`config.mk`:
```
export PLATFORM = ihp-sg13g2
export DESIGN_NAME = imu_frame_ctrl
export DESIGN_NICKNAME = d
export VERILOG_FILES = /design/src/rtl/imu_frame_ctrl.sv
export SDC_FILE = /design/constraint.sdc
export NUM_CORES = 1
export LEC_CHECK = 0
export ABC_AREA = 1
export BUFFER_PORTS_ARGS = -buffer_cell sg13g2_buf_2
export CAP_MARGIN = 25
export CORE_MARGIN = 20
export CORE_UTILIZATION = 56
export DETAILED_ROUTE_END_ITERATION = 10
export GPL_TIMING_DRIVEN = 0
export PLACE_DENSITY_LB_ADDON = 0.2
export SLEW_MARGIN = 20
export SYNTH_ARGS = -nofsm -noshare
export SYNTH_HDL_FRONTEND = slang
export SYNTH_SLANG_ARGS = --single-unit
export TNS_END_PERCENT = 50
```
`constraint.sdc`:
```
create_clock -name clk -period 1.8 [get_ports clk]
set_clock_uncertainty 0.2 [all_clocks]
set_input_delay 0.27 -clock clk [delete_from_list [all_inputs] [get_ports clk]]
set_output_delay 0.27 -clock clk [all_outputs]
set_load 0.03 [all_outputs]
```
`src/rtl/imu_frame_ctrl.sv`:
```
// IMU frame sequencer: assembles 11-byte frames (0x55, type, 8 data bytes, checksum)
// from a UART byte stream, validates them and publishes the decoded words.
module imu_frame_ctrl #(
    parameter int TIMEOUT_CYC = 25000,
    parameter int ERR_W       = 8
) (
    input  logic             clk,
    input  logic             rst_n,
    input  logic [7:0]       rx_byte,
    input  logic             rx_valid,
    output logic [47:0]      acc,
    output logic [47:0]      gyro,
    output logic [47:0]      angle,
    output logic [15:0]      temp,
    output logic             acc_vld,
    output logic             gyro_vld,
    output logic             angle_vld,
    output logic             frame_err,
    output logic             timeout_err,
    output logic [ERR_W-1:0] err_cnt,
    output logic             busy
);

    localparam int         TW      = $clog2(TIMEOUT_CYC);
    localparam logic [TW-1:0] TCNT_LAST = TW'(TIMEOUT_CYC - 1);

    typedef enum logic [1:0] {S_HUNT, S_TYPE, S_DATA, S_SUM} state_t;

    state_t          state;
    logic [7:0]      ftype;
    logic [7:0]      sum;
    logic [2:0]      idx;
    logic [TW-1:0]   tcnt;
    logic [7:0]      dbuf [8];

    function automatic logic [ERR_W-1:0] sat_inc(input logic [ERR_W-1:0] v);
        return (&v) ? v : v + ERR_W'(1);
    endfunction

    // Payload buffer is pure data: no reset needed, only read after a full frame.
    always_ff @(posedge clk) begin
        if (rx_valid && state == S_DATA)
            dbuf[idx] <= rx_byte;
    end

    always_ff @(posedge clk or negedge rst_n) begin
        if (!rst_n) begin
            state       <= S_HUNT;
            ftype       <= 8'h00;
            sum         <= 8'h00;
            idx         <= 3'd0;
            tcnt        <= '0;
            acc         <= '0;
            gyro        <= '0;
            angle       <= '0;
            temp        <= '0;
            acc_vld     <= 1'b0;
            gyro_vld    <= 1'b0;
            angle_vld   <= 1'b0;
            frame_err   <= 1'b0;
            timeout_err <= 1'b0;
            err_cnt     <= '0;
            busy        <= 1'b0;
        end else begin
            acc_vld     <= 1'b0;
            gyro_vld    <= 1'b0;
            angle_vld   <= 1'b0;
            frame_err   <= 1'b0;
            timeout_err <= 1'b0;
            if (rx_valid) begin
                tcnt <= '0;
                case (state)
                    S_HUNT: begin
                        if (rx_byte == 8'h55) begin
                            state <= S_TYPE;
                            sum   <= 8'h55;
                            busy  <= 1'b1;
                        end
                    end
                    S_TYPE: begin
                        if (rx_byte == 8'h51 || rx_byte == 8'h52 || rx_byte == 8'h53) begin
                            ftype <= rx_byte;
                            sum   <= sum + rx_byte;
                            idx   <= 3'd0;
                            state <= S_DATA;
                        end else if (rx_byte == 8'h55) begin
                            sum <= 8'h55;
                        end else begin
                            state <= S_HUNT;
                            busy  <= 1'b0;
                        end
                    end
                    S_DATA: begin
                        sum <= sum + rx_byte;
                        idx <= idx + 3'd1;
                        if (idx == 3'd7)
                            state <= S_SUM;
                    end
                    default: begin
                        state <= S_HUNT;
                        busy  <= 1'b0;
                        if (rx_byte == sum) begin
                            temp <= {dbuf[7], dbuf[6]};
                            case (ftype)
                                8'h51: begin
                                    acc     <= {dbuf[5], dbuf[4], dbuf[3], dbuf[2], dbuf[1], dbuf[0]};
                                    acc_vld <= 1'b1;
                                end
                                8'h52: begin
                                    gyro     <= {dbuf[5], dbuf[4], dbuf[3], dbuf[2], dbuf[1], dbuf[0]};
                                    gyro_vld <= 1'b1;
                                end
                                default: begin
                                    angle     <= {dbuf[5], dbuf[4], dbuf[3], dbuf[2], dbuf[1], dbuf[0]};
                                    angle_vld <= 1'b1;
                                end
                            endcase
                        end else begin
                            frame_err <= 1'b1;
                            err_cnt   <= sat_inc(err_cnt);
                        end
                    end
                endcase
            end else if (state != S_HUNT) begin
                // A byte arriving in the expiry cycle takes the branch above instead.
                if (tcnt == TCNT_LAST) begin
                    state       <= S_HUNT;
                    busy        <= 1'b0;
                    tcnt        <= '0;
                    timeout_err <= 1'b1;
                    err_cnt     <= sat_inc(err_cnt);
                end else begin
                    tcnt <= tcnt + TW'(1);
                end
            end
        end
    end

endmodule

```
# Word level (Yosys, flattened, before mapping)
# Memory sizes are Yosys's and may differ from the RTL's. A register that Yosys moved wholly into a read port is not among the register bits.
# Cells that the tools add are included.
totals:
  ff_bits: 194
  ram_bits: 64
  in_bits: 11
  elab_cells: 115
  mem_count: 1
mem_list:
  columns: ["name", "words", "width", "read_ports", "rd_clocked_by_memory_dff", "wr", "line", "rtl"]
  rows:
  - ["dbuf", 8, 8, 8, 2, 1, "34", "logic [7:0] dbuf [8];"]
classes:
  add_sub_neg: 4
  n_eq_ne: 20
  n_mux: 49
  bitwise_logic: 2
  n_reduce_logical: 24
ops:
  columns: ["op", "count"]
  rows:
  - ["$mux 8", 8]
  - ["$eq 8x7->1 const B", 6]
  - ["$mux 15", 3]
  - ["$mux 1", 26]
  - ["$pmux 8 s3", 1]
  - ["$reduce_and 4->1", 4]
  - ["$add 15x1->15 const B", 1]
  - ["$eq 15x15->1 const B", 1]
  - ["$mux 2", 7]
  - ["$ne 3x3->1 const B", 3]
  - ["$reduce_and 3->1", 3]
  - ["$add 8x1->8 const B", 1]
  - ["$add 8x8->8", 1]
  - ["$eq 8x8->1", 1]
  - ["$ne 2x2->1 const B", 4]
  - ["$reduce_and 8->1", 1]
  - ["$reduce_bool 2->1", 4]
  - ["$pmux 2 s3", 1]
  - ["$pmux 3 s2", 1]
  - ["$reduce_and 6->1", 1]
  - ["$reduce_and 5->1", 1]
  - ["$ne 4x4->1 const B", 1]
  - ["$add 3x1->3 const B", 1]
  - ["$eq 3x3->1 const B", 1]
  - ["14 further kinds", 17]

# Logic depth before layout (Yosys ltp)
# Gate-level depths: netlist (run 1).
logic_depth:
  ltp_word: 6
  depth_mapped: 14
  mapped_depth_nobuf: 14

# Worst setup path before layout (run 1)
# No wires, ideal clock.
synth_path:
  path_kind: "input to register"
  start: "input rx_byte[3]"
  end: "register gyro[18], read port of dbuf"
  setup_ps: 126
  t_arrival_ps: 1260
  t_required_ps: 1474
  setup_slack_ps: 213
  cell_stages: 10
  n_path_buf: 4
  cell_sequence: "xor2_1 > nor4_1 > nand2_1 > nor4_2 > buf_8 > nand2_1 > buf_4 > buf_8 > buf_8 > o21ai_1"
synth_between:
  elab_chain_cells: 2
synth_lines:
  columns: ["item", "line", "rtl"]
  rows:
  - ["from (decl)", "9", "input logic [7:0] rx_byte,"]
  - ["$eq 8x8->1", "102", "if (rx_byte == sum) begin"]
  - ["$reduce_and 4->1 (no line)", null, null]
  - ["to (decl)", "12", "output logic [47:0] gyro,"]
# No other way between the ends.
# A chain may end at the register's enable or synchronous reset.

# Worst setup path in the final report (run 1)
layout_path:
  start: "register sum[6]"
  end: "register gyro[4], read port of dbuf"
layout_between:
  elab_chain_cells: 2
layout_lines:
  columns: ["item", "line", "rtl"]
  rows:
  - ["from (decl)", "31", "logic [7:0] sum;"]
  - ["from (signal assigned)", "83", "sum <= sum + rx_byte;"]
  - ["from (signal assigned)", "94", "sum <= sum + rx_byte;"]
  - ["$eq 8x8->1", "102", null]
  - ["$reduce_and 4->1 (no line)", null, null]
# No other way between the ends.

==> key figures, run 1 <==
Worst setup path
  – Max FO, Critical Path: 6
  – Nature of the critical path endpoint: flop
  – Worst Path Required: 1.78 ns
  – Critical path launch point type: flop
  – CP arrival: 1.88 ns
  – Critical path class: reg2reg

Timing
  – Post-route setup slack: -0.0961 ns
  – Tmin final: 1.90 ns
  – Worst-Margin Slew: 0.406 ns
  – Final Slew Violations: 0
  – Rel. slew slack: 83.8%
  – Period utilization: 105%
  – FMAX: 527 MHz
  – Max-fanout violation count: 0
  – Final hold vios: 0
  – RSZ-0062 raised after global routing: yes
  – Final setup fails: 93

Power
  – Pleak: 0.759 µW
  – Pwr/cell area: 633 mW/mm²
  – Final total power: 17,100 µW
  – Max VDD drop: 13,900 µV

Run status
  – Failing checks: setup timing
  – Status: finished, violations left

Route
  – DRT antenna net count: 0
  – Via density: 6.27
  – Wire per inst: 33.4 µm
  – 1st-iter DRT viols: 668
  – Drt drc: 0
  – Via count: 9,247
  – Post-Route WL: 49,200 µm
  – Drt pass-1 iters: 5

Layout
  – Commonest non-fill, non-tap cell in the layout: dfrbpq_1
  – Nets: 1,482
  – Layout area overhead: 33.7%
  – Finished Cell Area: 0.0270 mm²
  – Fraction of layout cells with a size suffix above 1: 25.8%
  – Layout filler cell count: 1,279
  – Sequential cell area: 0.0134 mm²
  – Most frequent cells in the layout: dfrbpq_1 (273), nand2_1 (241), o21ai_1 (221)
  – Ant. Diodes: 0
  – Area occupied by multi-input gates: 0.00573 mm²

Synthesis
  – Area contributors post-synth: dfrbpq_1 (66%), o21ai_1 (9.9%), nand2_1 (9.3%)
  – Synth Area per Inst: 19.1 µm²
  – Dominant cell type by area after synthesis: dfrbpq_1
  – Mapped cell area: 0.0202 mm²
  – Share of Yosys cell area claimed by the top area cell type: 66.4%
  – Yosys reg bits: 274
  – Gate Count Post-Synth: 1,058
  – Netlist cell types: 33
  – Sequential-to-total area share from yosys stat: 66.4%
  – Synth Warn #: 1
  – Ys flop type: dfrbpq_1

Global route
  – Wire length of the first global-routing pass: 69,900 µm
  – Global Route Usage Sum: 11.7%
  – Largest net degree at the start of global routing: 9
  – Vias in the first global route: 9,045
  – Grt ovf: 0
  – Initial antenna violation count: 0

Placed design
  – DP Area: 0.0229 mm²
  – Hpwl dp: 32,800 µm
  – Port Buffers: 184
  – Gp weighted congestion: 0.502

Flow run
  – Max-cap viol count: 0

Clocking
  – CTS root buf: buf_8
  – CTS Buf Count: 44
  – CTS tree: done
  – Clk pin slew, worst setup/hold paths: 0.03 ns
  – Clock tree sinks: 274
  – Clk buf depth: 3
  – CTS H-Tree Depth: 3
  – Skew-Pair Late Insertion Delay: 0.31 ns

Min path
  – Worst hold-check path type: in2reg

Die
  – Ports: 185
  – Initial Util: 57.5%
  – Tap cells: 0
  – Die width: 230 µm
  – Die Y: 230 µm
  – Core Area: 0.0351 mm²
  – Row count: 49
  – Die footprint: 0.0529 mm²
[power by group]
part	switching (µW)	internal, µW
registers	370	9490
logic	1180	569
clock network	1830	3660
[layout make-up]
| class | count | area share, % |
|---|---|---|
| sequential | 274 | 49.7 |
| multi-input combinational | 638 | 21.2 |
| timing repair buffer | 306 | 13.9 |
| clock buffer | 50 | 7.67 |
| buffer | 43 | 3.72 |
| inverter | 100 | 2.10 |
| tie | 64 | 1.72 |
[timing repair]
item,CTS,global route
pin swaps,17,24
endpoints found under the setup margin,164,201
resized for setup,123,72
hold buffers,2,0
setup buffers,27,11
hold endpoints to repair,2,0
[registers in the layout, indices dropped and copies added, names as in the netlist]
| signal | count |
|---|---|
| acc | 48 |
| acc_vld | 1 |
| angle | 48 |
| angle_vld | 1 |
| busy | 1 |
| dbuf | 64 |
| err_cnt | 8 |
| frame_err | 1 |
| ftype | 8 |
| gyro | 48 |
| gyro_vld | 1 |
| idx | 3 |
| state | 2 |
| sum | 8 |
| tcnt | 15 |
| temp | 16 |
| timeout_err | 1 |
[worst max-delay path, cell delays in order, from the launching register on]
cell and delay [ns]:
dfrbpq_2 0.20, nand2_2 0.06, nor2b_2 0.10, nor4_2 0.18, nand2_2 0.10, nor4_2 0.13
buf_8 0.12, buf_16 0.07, nand2_2 0.05, buf_8 0.10, buf_16 0.08, buf_16 0.08
buf_1 0.09, buf_2 0.11, nand2_2 0.04, o21ai_1 0.05
[kinds of logic after synthesis]
group | count (synthesis) | share of synthesized area [%]
flops | 274 | 66.4
compound gates | 248 | 11.2
buf+inv | 145 | 5.75
mux | 16 | 1.44
simple gates | 358 | 14.0
xor+xnor | 16 | 1.15
other cells | 1 | 0.0359
[per-stage QoR]
step | util (%) | hold slack [ns] | setup slack (ns) | instances | TNS (ns)
3_5_place_dp | 65.3 | 0.0696 | -0.870 | 1387 | -95.83
2_1_floorplan | - | 0.0537 | 0.213 | 1121 | 0
4_1_cts | 75.1 | 0.0209 | -0.0924 | 1464 | -3.62
6_report | 76.9 | 0.0380 | -0.0961 | 1475 | -4.52
3_3_place_gp | 63.6 | 0.0642 | -1.45 | 1305 | -303.57
5_1_grt | 76.9 | 0.0297 | -0.212 | 1475 | -19.03
[worst paths after layout]
path / start / end / slack (ns) / cells past startpoint
setup / recovery: sum[6] / gyro[4] / -0.1 / 15
hold / removal: rx_valid / tcnt[1] / 0.04 / 4
setup reg to reg: sum[6] / gyro[4] / -0.1 / 15
hold reg to reg: ftype[7] / ftype[7] / 0.08 / 2
max in group asynchronous: rst_n / acc[39] / 0.32 / 6
min in group asynchronous: rst_n / gyro[23] / 0.34 / 3
[layer usage]
layer   wire length, µm  part of all wire, %  global-route usage (%)  up-vias
Metal5                0                    0                       0        -
Metal4             3160                  6.4                   0.209        0
Metal3            20500                   42                    17.4      381
Metal2            25500                   52                    30.5     4403
Metal1                -                    -                       -     4463
[synth_stat cells, types with 13 or more instances]
cell / number
dfrbpq_1: 274
mux2_1: 16
a21oi_1: 18
buf_2: 24
nand3_1: 14
inv_1: 95
o21ai_1: 221
nand2_1: 259
buf_8: 13
nor2_1: 29
Power figures use the tool's default switching activity.
==> inputs of run 2 (changes only) <==
--- a/config.mk
+++ b/config.mk
@@ -9,10 +9,11 @@
 export BUFFER_PORTS_ARGS = -buffer_cell sg13g2_buf_2
 export CAP_MARGIN = 25
 export CORE_MARGIN = 20
-export CORE_UTILIZATION = 56
+export CORE_UTILIZATION = 43
 export DETAILED_ROUTE_END_ITERATION = 10
 export GPL_TIMING_DRIVEN = 0
 export PLACE_DENSITY_LB_ADDON = 0.2
+export SKIP_CTS_REPAIR_TIMING = 1
 export SLEW_MARGIN = 20
 export SYNTH_ARGS = -nofsm -noshare
 export SYNTH_HDL_FRONTEND = slang
==> run 2 against run 1 <==
Against the previous run: die area increased by 25%; count of clock-buffer cells in the layout stayed put; sequential share of layout area about the same; wire length is 6.4% lower; global-route usage is 3.0 points lower; utilization fell by 18 points; sequential power is essentially flat; cell count grew 2.2%; worst setup slack better by 0.018 ns; critical endpoint is now angle[28]; sequential cell count did not move; the flow still finishes with violations (setup timing); combinational power is 4% higher; register-to-register slack better by 0.02 ns; largest power group unchanged.
==> key figures, run 2 (synthesis results as in run 1) <==
Worst setup path
  – FF-to-FF Start: sum[1]
  – R2r worst-path depth: 14 (-1)
  – Max FO, Critical Path: 8 (+2)
  – Critical path launch point type: flop
  – Worst r2r dst: angle[28]
  – Worst Path Required: 1.77 ns (about the same)
  – CP arrival: 1.85 ns (-0.03 ns)
  – Nature of the critical path endpoint: flop
  – Critical path class: reg2reg
  – Reg2Reg Setup Slack: -0.08 ns (+0.02 ns)

Timing
  – RSZ-0062 raised after global routing: yes
  – Rel. slew slack: 84.3% (+0.51 points)
  – Final setup fails: 63 (-32%)
  – Max-fanout violation count: 0 (unchanged)
  – WHS: 0.0298 ns (-0.00824 ns)
  – Post-route setup slack: -0.0785 ns (+0.0175 ns)
  – FMAX: 532 MHz (+0.93%)
  – Worst-Margin Slew: 0.393 ns (-0.0127 ns)
  – Final hold vios: 0 (unchanged)
  – Period utilization: 104% (-0.97 points)
  – Final Slew Violations: 0 (unchanged)
  – Tmin final: 1.88 ns (-0.0175 ns)

Layout
  – Finished Cell Area: 0.0270 mm² (+0.13%)
  – Post-route core utilization: 59.0% (-18 points)
  – Nets: 1,514 (+2.2%)
  – Commonest non-fill, non-tap cell in the layout: dfrbpq_1
  – Finished Layout Cells: 1,507 (+2.2%)
  – Max FFs per register: 64 (unchanged)
  – Layout filler cell count: 2,324 (+82%)
  – Fraction of layout cells with a size suffix above 1: 25.3% (-0.55 points)
  – Ant. Diodes: 0 (unchanged)
  – Most frequent cells in the layout: dfrbpq_1 (269), nand2_1 (237), o21ai_1 (221)
  – Layout area overhead: 33.8%
  – Register with the highest flop count: dbuf

Power
  – Logic gate share of total power: 10.6% (+0.4 points)
  – Pwr/cell area: 635 mW/mm² (+0.27%)
  – Pleak: 1.39 µW (+83%)
  – Net Sw Frac: 19.6% (-0.17 points)
  – Max VDD drop: 9850 µV (-29%)
  – Clock power share: 32.1% (about the same)
  – Final total power: 17,200 µW (+0.41%)
  – Part of the power in registers: 57.3% (-0.4 points)
  – Net load switching power: 3360 µW (-0.47%)
  – Internal: 13,800 µW (+0.62%)

Clocking
  – CTS H-Tree Depth: 3 (unchanged)
  – Clk pin slew, worst setup/hold paths: 0.03 ns (about the same)
  – CTS Buf Count: 44 (unchanged)
  – CTS tree: done
  – Clock tree sinks: 274 (unchanged)
  – Skew-Pair Late Insertion Delay: 0.31 ns (about the same)
  – Clk buf depth: 3 (unchanged)
  – CTS root buf: buf_8

Die
  – Tap cells: 0 (unchanged)
  – Initial Util: 44.1% (-13 points)
  – Ports: 185 (unchanged)
  – Row count: 56 (+14%)
  – Die footprint: 0.0659 mm² (+25%)
  – Die width: 257 µm (+12%)
  – Die Y: 257 µm (+12%)
  – Core Area: 0.0458 mm² (+30%)

Min path
  – Hold Crit Start: rx_byte[2]
  – Worst hold-check path type: in2reg
  – WHS Endpoint: dbuf[7][2]
  – Hold depth: 3 (-1)

Global route
  – Largest net degree at the start of global routing: 9 (unchanged)
  – Wire length of the first global-routing pass: 64,900 µm (-7.1%)
  – Global Route Usage Sum: 8.65% (-3.0 points)
  – Grt ovf: 0 (unchanged)
  – Initial antenna violation count: 0 (unchanged)
  – Vias in the first global route: 8,794 (-2.8%)

Placed design
  – Cells after DPL: 1,388 (+0.072%)
  – DP Area: 0.0229 mm² (about the same)
  – Gp weighted congestion: 0.504 (+0.48%)
  – Hpwl dp: 33,300 µm (+1.5%)
  – Port Buffers: 184 (unchanged)

Route
  – Via density: 5.81 (-7.3%)
  – DRT antenna net count: 0 (unchanged)
  – Via count: 8,754 (-5.3%)
  – 1st-iter DRT viols: 379 (-43%)
  – Post-Route WL: 46,100 µm (-6.4%)
  – Drt drc: 0 (unchanged)
  – Drt pass-1 iters: 4 (-1)
  – Wire per inst: 30.6 µm (-8.3%)

Run status
  – Failing checks: setup timing
  – Status: finished, violations left

Flow run
  – Max-cap viol count: 0 (unchanged)
[run 2: cell count changes in the layout (fill, tap and decap cells not counted), moves of 4 or more]
cell and change:
buf_1 +38, buf_16 -7, dfrbpq_2 +4, buf_2 -6, buf_4 +5, dfrbpq_1 -4
nand2_1 -4, nand2_2 +4
[run 2: how the worst max path moves through the flow]
stage / start / endpoint / slack [ns]
floorplan: rx_byte[3] / gyro[18] / 0.21
global placement: rst_n / angle[20] / -1.61
detailed placement: rx_byte[7] / acc[17] / -0.84
CTS: sum[7] / acc[17] / -0.69
global route: sum[1] / angle[42] / -0.20
finish: sum[1] / angle[28] / -0.08
[run 2: cell type report]
cell class / instances / area (µm²) / share of cell area (%)
sequential: 274 / 13400 / 49.7
multi-input combinational: 638 / 5750 / 21.3
timing repair buffer: 338 / 3740 / 13.8
clock buffer: 50 / 2070 / 7.66
buffer: 43 / 1030 / 3.82
inverter: 100 / 557 / 2.06
tie: 64 / 464 / 1.72
[run 2: worst max-delay path, cell delays in order, from the launching register on]
cell,delay [ns]
dfrbpq_2,0.20
nand2_2,0.06
nor2b_2,0.10
nor4_2,0.15
nand2_2,0.09
nor4_2,0.17
buf_8,0.12
buf_1,0.08
nand2_2,0.06
buf_8,0.10
buf_16,0.07
buf_16,0.08
buf_16,0.08
buf_16,0.07
o21ai_1,0.09
[run 2: power by group through the flow]
stage          combinational, µW  clock (µW)  sequential (µW)
3_5_place_dp                1590           0             9890
5_1_grt                     2040        5750             9900
6_report                    1820        5510             9830
3_3_place_gp                1520           0             9910
2_1_floorplan               1010           0             9900
4_1_cts                     1600        5540             9820
[run 2: through the flow]
stage / TNS, ns / worst slack, ns
2_1_floorplan: 0 / 0.213
3_3_place_gp: -326.24 / -1.61
3_5_place_dp: -86.28 / -0.835
4_1_cts: -48.71 / -0.689
5_1_grt: -14.99 / -0.196
6_report: -2.65 / -0.0785
[run 2: routing by layer]
metal | up-vias | routed length, µm | track usage [%]
Metal5 | - | 0 | 0
Metal3 | 137 | 21300 | 14.6
Metal2 | 4109 | 23900 | 20.6
Metal4 | 0 | 874 | 0
Metal1 | 4508 | - | -
==> inputs of run 3 (changes only) <==
==> constraint.sdc (replaced) <==
create_clock -name clk -period 2.2 [get_ports clk]
set_clock_uncertainty 0.2 [all_clocks]
set_input_delay 0.33 -clock clk [delete_from_list [all_inputs] [get_ports clk]]
set_output_delay 0.33 -clock clk [all_outputs]
set_load 0.03 [all_outputs]
==> run 3 against run 2 <==
Against the previous run: the flow now finishes without violations; die area stayed put; worst setup slack better by 0.21 ns; via count is 4.0% lower; cell count fell by 4.3%; global-route usage is the same; wire length down 4.4%; critical path type unchanged.
==> key figures, run 3 (synthesis results as in run 1) <==
Run status
  – Status: finished, final reports clean

Worst setup path
  – Crit-path most repeated cell: buf_8
  – CP peak stage delay: 0.19 ns (about the same)
  – Nature of the critical path endpoint: flop
  – CP Depth: 13 (-1)
  – Critical path launch point: sum[7]
  – R2r worst-path depth: 13 (-1)
  – Critical path class: reg2reg
  – Critical path launch point type: flop
  – Buf/Inv on CP: 7 (unchanged)
  – Worst r2r dst: gyro[30]
  – CP arrival: 2.03 ns (+0.18 ns)
  – CP endpoint: gyro[30]
  – CP delay by family, top: buffers and inverters
  – Crit-path slowest cell: dfrbpq_1
  – Worst Path Required: 2.16 ns (+0.39 ns)
  – Cell Chain, Critical Path: xnor2_1 > inv_1 > nor4_2 > nand2_2 > nor4_2 > buf_8 > nand2_1 > buf_4 > buf_8 > buf_2 > buf_8 > buf_1 > o21ai_1
  – Max FO, Critical Path: 8 (unchanged)
  – Reg2Reg Setup Slack: 0.13 ns (+0.21 ns)
  – FF-to-FF Start: sum[7]

Flow run
  – Max-cap viol count: 0 (unchanged)

Timing
  – Worst-Margin Slew: 0.422 ns (+0.0285 ns)
  – Tmin final: 2.07 ns (+0.193 ns)
  – Period utilization: 94.2% (-10 points)
  – FMAX: 483 MHz (-9.3%)
  – Final hold vios: 0 (unchanged)
  – Post-route setup slack: 0.129 ns (+0.207 ns)
  – Final setup fails: 0 (-100%)
  – Final Slew Violations: 0 (unchanged)
  – Rel. slew slack: 83.2% (-1.1 points)
  – Max-fanout violation count: 0 (unchanged)

Placed design
  – Port Buffers: 184 (unchanged)
  – Dpl ws: -0.495 ns (+0.340 ns)
  – DP Area: 0.0229 mm² (unchanged)
  – Hpwl dp: 33,300 µm (unchanged)
  – Gp weighted congestion: 0.504 (unchanged)

Layout
  – Nets: 1,449 (-4.3%)
  – Fraction of layout cells with a size suffix above 1: 21.7% (-3.6 points)
  – Ant. Diodes: 0 (unchanged)
  – Commonest non-fill, non-tap cell in the layout: dfrbpq_1
  – Max FFs per register: 64 (unchanged)
  – Layout area overhead: 24.2%
  – Most frequent cells in the layout: dfrbpq_1 (274), nand2_1 (257), o21ai_1 (221)
  – Layout filler cell count: 2,471 (+6.3%)
  – Register with the highest flop count: dbuf
  – Finished Cell Area: 0.0251 mm² (-7.2%)

Min path
  – Hold Crit Start: rx_valid
  – Worst hold-check path type: in2reg
  – Hold depth: 3 (unchanged)

Power
  – Net Sw Frac: 19.1% (-0.45 points)
  – Clock power share: 32.5% (+0.4 points)
  – Pleak: 1.46 µW (+5.3%)
  – Pwr/cell area: 552 mW/mm² (-13%)
  – Logic gate share of total power: 9.6% (-1.0 points)
  – Max VDD drop: 13,700 µV (+39%)
  – Net load switching power: 2650 µW (-21%)
  – Part of the power in registers: 57.9% (+0.6 points)
  – Internal: 11,200 µW (-19%)

Global route
  – Grt ovf: 0 (unchanged)
  – Global Route Usage Sum: 8.65% (unchanged)
  – Vias in the first global route: 8,794 (unchanged)
  – Wire length of the first global-routing pass: 64,900 µm (unchanged)
  – Initial antenna violation count: 0 (unchanged)
  – Largest net degree at the start of global routing: 9 (unchanged)

Die
  – Core Area: 0.0458 mm² (unchanged)
  – Die footprint: 0.0659 mm² (unchanged)
  – Tap cells: 0 (unchanged)
  – Die Y: 257 µm (unchanged)
  – Initial Util: 44.1% (unchanged)
  – Die width: 257 µm (unchanged)
  – Ports: 185 (unchanged)
  – Row count: 56 (unchanged)

Clocking
  – CTS H-Tree Depth: 3 (unchanged)
  – CTS Buf Count: 44 (unchanged)
  – CTS root buf: buf_8
  – Clk pin slew, worst setup/hold paths: 0.03 ns (about the same)
  – Skew-Pair Late Insertion Delay: 0.31 ns (about the same)
  – CTS tree: done
  – Clk buf depth: 3 (unchanged)
  – Clock tree sinks: 274 (unchanged)

Route
  – DRT antenna net count: 0 (unchanged)
  – Via count: 8,407 (-4.0%)
  – Via density: 5.83 (+0.37%)
  – Post-Route WL: 44,100 µm (-4.4%)
  – Drt drc: 0 (unchanged)
  – Wire per inst: 30.6 µm (about the same)
  – 1st-iter DRT viols: 329 (-13%)
  – Drt pass-1 iters: 6 (+2)
-- run 3: power by group through the flow --
stage	sequential [µW]	clock [µW]	combinational [µW]
after global routing	8090	4700	1500
after global placement	8110	0	1240
after detailed placement	8090	0	1300
final	8030	4500	1330
after CTS	8030	4530	1310
after floorplan	8100	0	827
-- run 3: cell type report --
class                           count  area (µm²)  area share, %
Buffer                             45         613           2.44
Tie cell                           64         464           1.85
Sequential cell                   274       13400           53.5
Multi-Input combinational cell    638        5650           22.5
Inverter                          100         557           2.22
Clock buffer                       50        2070           8.25
Timing Repair Buffer              271        2330           9.29
-- run 3: layer usage --
layer	wire length, µm	global-route usage [%]	up-vias
Metal5	0	0	-
Metal4	523	0	0
Metal3	21000	14.6	95
Metal2	22600	20.6	3941
Metal1	-	-	4371
-- run 3: worst reg2reg max path: stages (launching register included) --
cell and delay [ns]:
dfrbpq_1 0.19, xnor2_1 0.11, inv_1 0.07, nor4_2 0.14, nand2_2 0.09, nor4_2 0.17, buf_8 0.12, nand2_1 0.05
buf_4 0.13, buf_8 0.09, buf_2 0.14, buf_8 0.11, buf_1 0.17, o21ai_1 0.13
-- run 3: how the worst min path moves through the flow --
stage | to | slack (ns)
floorplan | ftype[7] | 0.05
finish | tcnt[11] | 0.05
detailed placement | ftype[2] | 0.07
global placement | ftype[7] | 0.06
global route | tcnt[11] | 0.02
CTS | tcnt[11] | 0.02
-- run 3: through the flow --
step	power, µW	hold WS, ns	TNS, ns	instances	utilization [%]
global route	14300	0.0188	-0.0157	1442	54.8
global placement	9350	0.0634	-242.95	1305	48.7
finish	13900	0.0451	0	1442	54.8
detailed placement	9390	0.0668	-24.90	1388	50.1
CTS	13900	0.0237	-6.58	1438	54.6
floorplan	8930	0.0537	0	1121	-
